**config.mk**
```make
export PLATFORM = asap7
export DESIGN_NAME = vga_pattern_sequencer
export DESIGN_NICKNAME = d
export VERILOG_FILES = /design/src/rtl/vga_pattern_sequencer.sv
export SDC_FILE = /design/constraint.sdc
export NUM_CORES = 1
export LEC_CHECK = 0
export ABC_AREA = 1
export ABC_CLOCK_PERIOD_IN_PS = 460
export BUFFER_PORTS_ARGS = -buffer_cell BUFx3_ASAP7_75t_R
export CAP_MARGIN = 25
export CORE_UTILIZATION = 45
export CORNER = WC
export DETAILED_ROUTE_END_ITERATION = 6
export GPL_TIMING_DRIVEN = 1
export PLACE_DENSITY = 0.68
export SLEW_MARGIN = 5
export SYNTH_ARGS = -nofsm -noshare
export SYNTH_HDL_FRONTEND = slang
export SYNTH_SLANG_ARGS = --single-unit
```
**constraint.sdc**
```tcl
# times in ps, capacitances in fF
create_clock -name clk -period 460 [get_ports clk]
set_input_delay 23 -clock clk [delete_from_list [all_inputs] [get_ports clk]]
set_output_delay 23 -clock clk [all_outputs]
set_load 1 [all_outputs]
```
**src/rtl/vga_pattern_sequencer.sv**
```systemverilog
// Test-pattern sequencer for the 6-bit VGA path: four selectable patterns, frame-aligned stepping,
// run/pause control, one-cycle registered pixel with matching sync delay. Optional macro: VGA_BORDER_EN.
module vga_pattern_sequencer #(
  parameter int HOLD_FRAMES     = 60,
  parameter int H_ACTIVE        = 640,
  parameter int V_ACTIVE        = 480,
  parameter int SYNC_ACTIVE_LOW = 1
) (
  input  logic       clk,
  input  logic       resetn,
  input  logic [9:0] x_px,
  input  logic [9:0] y_px,
  input  logic       activevideo,
  input  logic       hsync_in,
  input  logic       vsync_in,
  input  logic       btn_next,
  input  logic       btn_pause,
  output logic [5:0] rgb,
  output logic       hsync_out,
  output logic       vsync_out,
  output logic [1:0] pattern_idx,
  output logic       paused
);

  localparam int              HW        = $clog2(HOLD_FRAMES) + 1;
  localparam logic [HW-1:0]   HOLD_LAST = HW'(HOLD_FRAMES - 1);
  localparam logic            SYNC_IDLE = (SYNC_ACTIVE_LOW != 0);
  localparam logic [9:0]      X_END     = 10'(H_ACTIVE);
  localparam logic [9:0]      Y_END     = 10'(V_ACTIVE);

  typedef enum logic {S_RUN, S_PAUSE} state_t;

  state_t        r_state;
  state_t        w_state_next;
  logic          r_btn_next_d;
  logic          r_btn_pause_d;
  logic          r_pending;
  logic [HW-1:0] r_hold;
  logic [7:0]    r_anim;
  logic [1:0]    r_idx;
  logic [5:0]    r_rgb;
  logic          r_hs;
  logic          r_vs;

  logic          w_frame;
  logic          w_next_edge;
  logic          w_pause_edge;
  logic          w_visible;
  logic          w_border;
  logic [5:0]    w_pat;
  logic [5:0]    w_pix;

  // The delayed vsync doubles as the previous-sample register for frame detection.
  assign w_frame      = (vsync_in ^ SYNC_IDLE) & ~(r_vs ^ SYNC_IDLE);
  assign w_next_edge  = btn_next & ~r_btn_next_d;
  assign w_pause_edge = btn_pause & ~r_btn_pause_d;

  always_ff @(posedge clk or negedge resetn) begin
    if (!resetn) r_state <= S_RUN;
    else         r_state <= w_state_next;
  end

  always_comb begin
    w_state_next = r_state;
    if (w_pause_edge) w_state_next = (r_state == S_RUN) ? S_PAUSE : S_RUN;
  end

  always_ff @(posedge clk or negedge resetn) begin
    if (!resetn) begin
      r_btn_next_d  <= 1'b0;
      r_btn_pause_d <= 1'b0;
      r_pending     <= 1'b0;
      r_hold        <= '0;
      r_anim        <= 8'd0;
      r_idx         <= 2'd0;
    end else begin
      r_btn_next_d  <= btn_next;
      r_btn_pause_d <= btn_pause;
      if (w_frame) begin
        r_pending <= 1'b0;
        if (r_state == S_RUN) r_anim <= r_anim + 8'd1;
        // A pending step and an auto-advance landing together still move by one.
        if (r_pending) begin
          r_idx  <= r_idx + 2'd1;
          r_hold <= '0;
        end else if (r_state == S_RUN) begin
          if (r_hold == HOLD_LAST) begin
            r_hold <= '0;
            r_idx  <= r_idx + 2'd1;
          end else begin
            r_hold <= r_hold + HW'(1);
          end
        end
      end else if (w_next_edge) begin
        r_pending <= 1'b1;
      end
    end
  end

  always_comb begin
    w_pat = 6'd0;
    case (r_idx)
      2'd0:    w_pat = {y_px > 10'd300, y_px > 10'd150, x_px > 10'd400, x_px > 10'd200, 2'b00};
      2'd1:    w_pat = {{2{x_px[8]}}, {2{x_px[7]}}, {2{x_px[6]}}};
      2'd2:    w_pat = (x_px[5] ^ y_px[5]) ? 6'h3F : 6'h00;
      default: w_pat = {y_px[7:6], x_px[7:6], r_anim[7:6]};
    endcase
  end

  // Guards against a sync generator flagging activevideo outside the configured raster.
  assign w_visible = activevideo & (x_px < X_END) & (y_px < Y_END);

`ifdef VGA_BORDER_EN
  assign w_border = (x_px == 10'd0) | (x_px == X_END - 10'd1) |
                    (y_px == 10'd0) | (y_px == Y_END - 10'd1);
`else
  assign w_border = 1'b0;
`endif

  assign w_pix = w_border ? 6'h3F : w_pat;

  always_ff @(posedge clk or negedge resetn) begin
    if (!resetn) begin
      r_rgb <= 6'd0;
      r_hs  <= SYNC_IDLE;
      r_vs  <= SYNC_IDLE;
    end else begin
      r_rgb <= w_visible ? w_pix : 6'd0;
      r_hs  <= hsync_in;
      r_vs  <= vsync_in;
    end
  end

  assign rgb         = r_rgb;
  assign hsync_out   = r_hs;
  assign vsync_out   = r_vs;
  assign pattern_idx = r_idx;
  assign paused      = (r_state == S_PAUSE);

endmodule

```
After elaboration in Yosys (flattened, before gate mapping)
Index checks and enable logic that the tools add are counted.
{"block": "totals", "register_bits": 29, "in_bits": 27, "output_inout_bits": 11, "elab_cells": 51}
{"block": "op_classes", "n_addsub": 3, "order_cmp": 6, "eq_ne": 4, "muxes": 12, "n_bitwise": 10, "n_reduce_logical": 6}
{"cell": "$mux W7", "count": 3}
{"cell": "$gt A10 B8 Y1 const B", "count": 2}
{"cell": "$gt A10 B9 Y1 const B", "count": 2}
{"cell": "$pmux W6 S3", "count": 1}
{"cell": "$mux W6", "count": 2}
{"cell": "$lt A10 B10 Y1 const B", "count": 1}
{"cell": "$lt A10 B9 Y1 const B", "count": 1}
{"cell": "$add A8 B1 Y8 const B", "count": 1}
{"cell": "$add A7 B1 Y7 const B", "count": 1}
{"cell": "$eq A7 B6 Y1 const B", "count": 1}
{"cell": "$mux W2", "count": 3}
{"cell": "$and A1 B1 Y1", "count": 5}
{"cell": "$not A1 Y1", "count": 4}
{"cell": "$reduce_and A2 Y1", "count": 2}
{"cell": "$reduce_bool A2 Y1", "count": 2}
{"cell": "$mux W1", "count": 3}
{"cell": "$reduce_and A3 Y1", "count": 1}
{"cell": "$add A2 B1 Y2 const B", "count": 1}
{"cell": "$eq A2 B1 Y1 const B", "count": 1}
{"cell": "$eq A2 B2 Y1 const B", "count": 1}
{"cell": "$logic_not A2 Y1", "count": 1}
{"cell": "$ne A2 B1 Y1 const B", "count": 1}
{"cell": "$xor A1 B1 Y1", "count": 1}

Depth between registers and ports, before layout
Gate-level depths: netlist (run 1).
{"block": "logic_depth", "word_depth": 4, "depth_mapped": 7, "mapped_depth_nobuf": 7}

Worst setup path after synthesis (run 1)
Ideal clock, no wire load.
{"block": "synth_path", "path_kind": "flip-flop to flip-flop", "from": "reg r_state (netlist: paused)", "to": "reg r_hold[5]", "setup_ps": 35.1, "arrival_time_ps": 325.6, "required_ps": 424.9, "slack_ps": 99.3, "stages_incl_launch_ff": 7, "n_path_buf": 0, "period_less_slack_ps": 360.7, "path_cell_list": "DFFASRHQNx1 OAI21x1 NOR2x2 NAND2x2 NOR2x2 NAND2x1 AND3x2"}
{"block": "synth_between", "elab_chain_cells": 2}
{"item": "from (decl)", "line_no": "33", "text": "state_t r_state;"}
{"item": "from (signal assigned)", "line_no": "60", "text": "else r_state <= w_state_next;"}
{"item": "$ne A2 B1 Y1 (no line)"}
{"item": "$reduce_and A2 Y1 (no line)"}
{"item": "to (signal assigned)", "line_no": "91", "text": "r_hold <= r_hold + HW'(1);"}
{"item": "to (decl)", "line_no": "38", "text": "logic [HW-1:0] r_hold;"}
Every way passes these cells.
A chain may end at the register's enable or synchronous reset.

Worst setup path in the final report (run 1)
{"block": "layout_path", "from": "reg r_vs (netlist: vsync_out)", "to": "reg r_hold[5]"}
{"block": "layout_between", "elab_chain_cells": 2}
{"item": "from (decl)", "line_no": "43", "text": "logic r_vs;"}
{"item": "from (signal assigned)", "line_no": "130", "text": "r_vs <= vsync_in;"}
{"item": "$and A1 B1 Y1", "line_no": "54", "text": "assign w_frame = (vsync_in ^ SYNC_IDLE) & ~(r_vs ^ SYNC_IDLE);"}
{"item": "$reduce_and A2 Y1 (no line)"}
Every way passes these cells.

==> impl_metrics.json, run 1 <==
{
  "hold_class": "primary input to flop",
  "layout_common_cells": "BUFx3, INVx1, DFFASRHQNx1, TIEHIx1, BUFx2",
  "antenna_cells": 0,
  "tightest_slew_ps": 192,
  "cts_buffers": 5,
  "clock_tree.root_cell": "BUFx2",
  "finalCriticalPeriod_ps": 378,
  "crit_type": "flop to flop",
  "clkSinkCount": 29,
  "grt_util_all_layers_pct": 5.97,
  "slew_headroom_pct": 40.1,
  "grt_pass1_vias": 1704,
  "first_iter_violations": 7,
  "grt_max_degree": 30,
  "setup_tns_ps": 0,
  "syn_area_um2": 25.0,
  "placedCellCount": 303,
  "setup_ws_ps": 82.0,
  "vias_per_cell": 5.33,
  "timing.hold.ws_ps": 5.05,
  "area_growth_pct": 31.8,
  "m3_length_um": 179,
  "wl_per_cell_um": 1.20,
  "grt-ovfl-total": 0,
  "postRouteWirelength_um": 395,
  "fin_cells": 329,
  "final.period_utilization_pct": 82.2,
  "portBuffers": 37,
  "timing.fmax_mhz": 2650,
  "cp-start-kind": "flop",
  "m2_length_um": 152,
  "pin_count": 38,
  "ys_types": 27,
  "die_width_um": 9.45,
  "clock_latency_ps": 74,
  "leakage_nw": 315,
  "antenna_left": 0,
  "crit_fanout": 5,
  "cp.required_ps": 505,
  "skew_ps": 7.62,
  "wl_m4_um": 41,
  "drcViolationCount": 0,
  "initial_core_util_pct": 46.4,
  "clkTransAtPathRegs_ps": 44,
  "fin_util_pct": 61.1,
  "grt_pass1_wl_um": 672,
  "drive_above_1_share_pct": 32.4,
  "syn_avg_cell_area_um2": 0.135,
  "synth_seq_area_share_pct": 44.0,
  "final_common_cell": "BUFx3",
  "die_h_um": 9.45,
  "pwr_density_cell_nw_per_um2": 6600,
  "status": "finished clean",
  "rows": 27,
  "via_count": 1752,
  "setup_viol": 0,
  "ys_ff_latch": 29,
  "gp_congestion": 0.535,
  "yosys.area.top_type": "DFFASRHQNx1",
  "ys_top_cells_by_area": "DFFASRHQNx1, NAND2x1, INVx1",
  "synth_cells": 185,
  "cts_max_level": 2,
  "place_ws_ps": 90.9,
  "cp-end-kind": "flop",
  "clockBufferDepth": 2,
  "ys_warn_count": 1,
  "cts_tree": "built",
  "maxCapViolCount": 0,
  "nets": 301,
  "finalHoldViolations": 0,
  "yosys_most_used_dff": "DFFASRHQNx1",
  "dpl.hpwl_um": 314,
  "synth-async-reset-ratio_pct": 100,
  "vdd_drop_max_v": 0.00151,
  "postCtsSetupBuffers": 0,
  "worst_ep_arrival_time_ps": 423,
  "coreArea_um2": 53.9,
  "rsz0062_at_grt": "false",
  "first_pass_iters": 2,
  "die-area_um2": 89.4,
  "yosysTopAreaCellShare_pct": 44.0,
  "drv_slew": 0
}
==> area by class of cell <==
class / instances / area (µm²)
clock buffer: 7 / 0.612
fill: 344 / 21.0
inverter: 39 / 1.75
timing repair buffer: 56 / 4.62
clock inverter: 1 / 0.0729
sequential: 29 / 11.0
multi-input combinational: 114 / 12.1
tie: 29 / 1.27
tap: 54 / 1.57
==> stage by stage <==
step	instance area (µm²)	power [mW]
after global routing	33.0	0.227
after CTS	32.8	0.218
final	33.0	0.217
after detailed placement	31.0	0.180
after global placement	31.0	0.180
after floorplan	26.2	0.160
==> report_power, final <==
group | switching (mW) | total (mW) | leakage (nW) | internal (mW)
clock network | 0.0194 | 0.0361 | 10.0 | 0.0167
logic | 0.0460 | 0.0938 | 241 | 0.0475
registers | 0.0176 | 0.0875 | 63.8 | 0.0698
==> cell families (layout without fill, tap and decap cells) <==
| group | Yosys count | count (layout) | share of synthesized area, % |
|---|---|---|---|
| AOI/OAI and AO/OA | 38 | 38 | 16.0 |
| and+or+nand+nor | 68 | 68 | 27.1 |
| other | 1 | 29 | 0.175 |
| xor gates and xnor gates | 8 | 8 | 5.19 |
| DFF | 29 | 29 | 44.0 |
| buffers and inverters | 41 | 103 | 7.64 |
==> registers in the layout, indices dropped and copies added, names as in the netlist <==
signal         count
hsync_out          1
pattern_idx        2
paused             1
r_anim             8
r_btn_next_d       1
r_btn_pause_d      1
r_hold             7
r_pending          1
rgb                6
vsync_out          1
==> path summary, 6_finish.rpt <==
path	end	startpoint	depth (start not counted)	slack, ps
min in group asynchronous	paused$_DFFE_PN0P_	resetn	3	17
worst max register to register	r_hold[5]$_DFFE_PN0P_	vsync_out$_DFF_PN1_	5	82
worst max-delay path	r_hold[5]$_DFFE_PN0P_	vsync_out$_DFF_PN1_	5	82
max in group asynchronous	hsync_out$_DFF_PN1_	resetn	3	346
worst min-delay path	rgb[5]$_DFF_PN0_	y_px[7]	4	5
worst min register to register	r_anim[5]$_DFFE_PN0P_	r_anim[5]$_DFFE_PN0P_	1	97
==> per-layer routing <==
layer  vias to the layer above  share of wire (%)  track usage [%]
M1                         725                  -                -
M2                         938                 38             11.7
M3                          71                 45             11.2
M4                          18                 10             3.61
M5                           0                5.1             3.00
M6                           0                  0                0
M7                           -                  0                0
==> repair_timing <==
action | 4_1_cts | 5_1_grt
hold endpoints to repair | 37 | 1
gates resized for setup | 0 | 0
hold buffers | 16 | 2
==> critical path: stages, from the launching register on <==
cell and delay, ps:
DFFASRHQNx1 120, NOR2x2 37, OAI21x1 47, OR4x1 77, NAND2x1 22, AND3x2 44
==> cells in the mapped netlist (2+ instances only) <==
cell and number:
INVx1 36, DFFASRHQNx1 29, NAND2x1 19, NOR2x1 15
AND3x1 14, AO21x1 13, OAI21x1 11, AOI21x1 10
XOR2x2 6, OA21x2 4, AND2x2 3, INVx2 3
NOR2x2 3, NAND2x2 2, NAND3x1 2, NOR3x1 2
OR3x1 2, OR4x1 2
No activity file was read; power rests on OpenSTA's default activity.
==> run 2: changes to the inputs <==
- ABC_CLOCK_PERIOD_IN_PS: 460 -> 300
- PLACE_DENSITY: 0.68 -> 0.71
- clock period: 460 -> 300 ps (I/O delays scaled with it)
==> impl_metrics.json, run 2 (synthesis results as in run 1) <==
{
  "die_h_um": 9.45,
  "area_growth_pct": 47.0,
  "maxCapViolCount": 0,
  "postRouteWirelength_um": 458,
  "cts_buffers": 5,
  "drcViolationCount": 0,
  "pin_count": 38,
  "cp.required_ps": 346,
  "clock_latency_ps": 73,
  "crit_fanout": 3,
  "coreArea_um2": 53.9,
  "antenna_left": 0,
  "die_width_um": 9.45,
  "m2_length_um": 162,
  "crit_type": "flop to flop",
  "m3_length_um": 228,
  "cts_tree": "built",
  "wl_per_cell_um": 1.24,
  "leakage_nw": 401,
  "tightest_slew_ps": 196,
  "first_pass_iters": 2,
  "slowest_delay_ps": 103,
  "finalCriticalPeriod_ps": 340,
  "cp-start-kind": "flop",
  "nets": 342,
  "first_iter_violations": 32,
  "antenna_cells": 0,
  "pwr_density_cell_nw_per_um2": 10300,
  "via_count": 1932,
  "clkTransAtPathRegs_ps": 43,
  "cts_max_level": 2,
  "gp_congestion": 0.520,
  "drv_slew": 0,
  "clock_tree.root_cell": "BUFx2",
  "largest_reg_flops": 8,
  "crit_chain": "NOR2x1 -> NAND2x1 -> NOR2x2 -> NAND2x2 -> NOR2x2 -> NAND2x1 -> AND3x2",
  "fin_util_pct": 68.2,
  "grt_pass1_wl_um": 797,
  "grt_util_all_layers_pct": 6.97,
  "final_common_cell": "BUFx2",
  "cp_top_family": "simple AND/OR/NAND/NOR gates",
  "slowest_stage": "DFFASRHQNx1",
  "clkSinkCount": 29,
  "setup_viol": 20,
  "grt_pass1_vias": 1917,
  "clockBufferDepth": 2,
  "vias_per_cell": 5.24,
  "rows": 27,
  "finalHoldViolations": 0,
  "cp_num_buf_inv": 0,
  "violations": "setup timing",
  "rsz0062_at_grt": "true",
  "worst_ep_arrival_time_ps": 386,
  "max_flop_register": "r_anim",
  "cp-end-kind": "flop",
  "dpl.hpwl_um": 359,
  "grt-ovfl-total": 0,
  "setup_tns_ps": -371,
  "hold_class": "primary input to flop",
  "grt_max_degree": 30,
  "vdd_drop_max_v": 0.00308,
  "setup_ws_ps": -39.9,
  "skew_ps": 7.17,
  "layout_common_cells": "BUFx2, BUFx3, INVx1",
  "portBuffers": 37,
  "drive_above_1_share_pct": 42.5,
  "initial_core_util_pct": 46.4,
  "wl_m4_um": 41,
  "final.period_utilization_pct": 113,
  "n_fill_cell": 314,
  "slew_headroom_pct": 38.8,
  "die-area_um2": 89.4,
  "timing.fmax_mhz": 2940,
  "status": "finished, violations left"
}
[run 2: final cells by class]
class	instances	area, µm²	area share, %
repair buffers	97	8.27	22.5
well taps	54	1.57	4.28
inverters	39	1.79	4.88
tie cells	29	1.27	3.45
flip-flops and latches	29	11.0	29.9
clock buffers	7	0.612	1.67
multi-input cells	114	12.2	33.3
[run 2: per-layer routing]
layer	GRT usage, %	vias to the layer above	share of wire [%]
M4	2.64	25	9.0
M5	3.33	0	5.5
M7	0	-	0
M2	14.3	1010	35
M3	13.9	91	50
M1	-	806	-
M6	0	0	0
[run 2: final timing paths]
path	from	endpoint	slack [ps]	depth (start not counted)
worst min register to register	r_anim[5]$_DFFE_PN0P_	r_anim[5]$_DFFE_PN0P_	99	1
worst max-delay path	r_hold[0]$_DFFE_PN0P_	r_hold[5]$_DFFE_PN0P_	-40	7
min in group asynchronous	resetn	r_anim[1]$_DFFE_PN0P_	12	3
worst max register to register	r_hold[0]$_DFFE_PN0P_	r_hold[5]$_DFFE_PN0P_	-40	7
worst min-delay path	x_px[3]	rgb[3]$_DFF_PN0_	2	5
max in group asynchronous	resetn	hsync_out$_DFF_PN1_	189	3
[run 2: worst min-delay path, cell delays in order]
cell and delay, ps:
BUFx3 23, OAI21x1 18, AOI21x1 13, OAI21x1 19
AOI21x1 13
[run 2: timing repair]
item                                    CTS  global route
gates resized for setup                  12             7
pin swaps                                 8             7
hold buffers                             20             0
endpoints found under the setup margin   24            25
endpoints found under the hold margin    38             0
setup buffers                             2             1
gates cloned                              0             0
[run 2: metrics by stage]
stage | worst slack [ps] | instances | hold slack (ps) | power (mW) | area [µm²]
after floorplan | -53.6 | 213 | -27.8 | 0.245 | 26.3
after global placement | -26.4 | 339 | 19.8 | 0.308 | 34.0
after detailed placement | -33.4 | 339 | 19.8 | 0.309 | 34.0
after CTS | -38.3 | 368 | 2.49 | 0.374 | 36.5
after global routing | -50.8 | 369 | 3.81 | 0.395 | 36.8
final | -39.9 | 369 | 2.41 | 0.380 | 36.8
[run 2: power breakdown]
part | internal [mW] | switching, mW | leakage, nW
Sequential | 0.107 | 0.0202 | 63.8
Combinational | 0.109 | 0.0901 | 329
Clock | 0.0245 | 0.0287 | 8.96
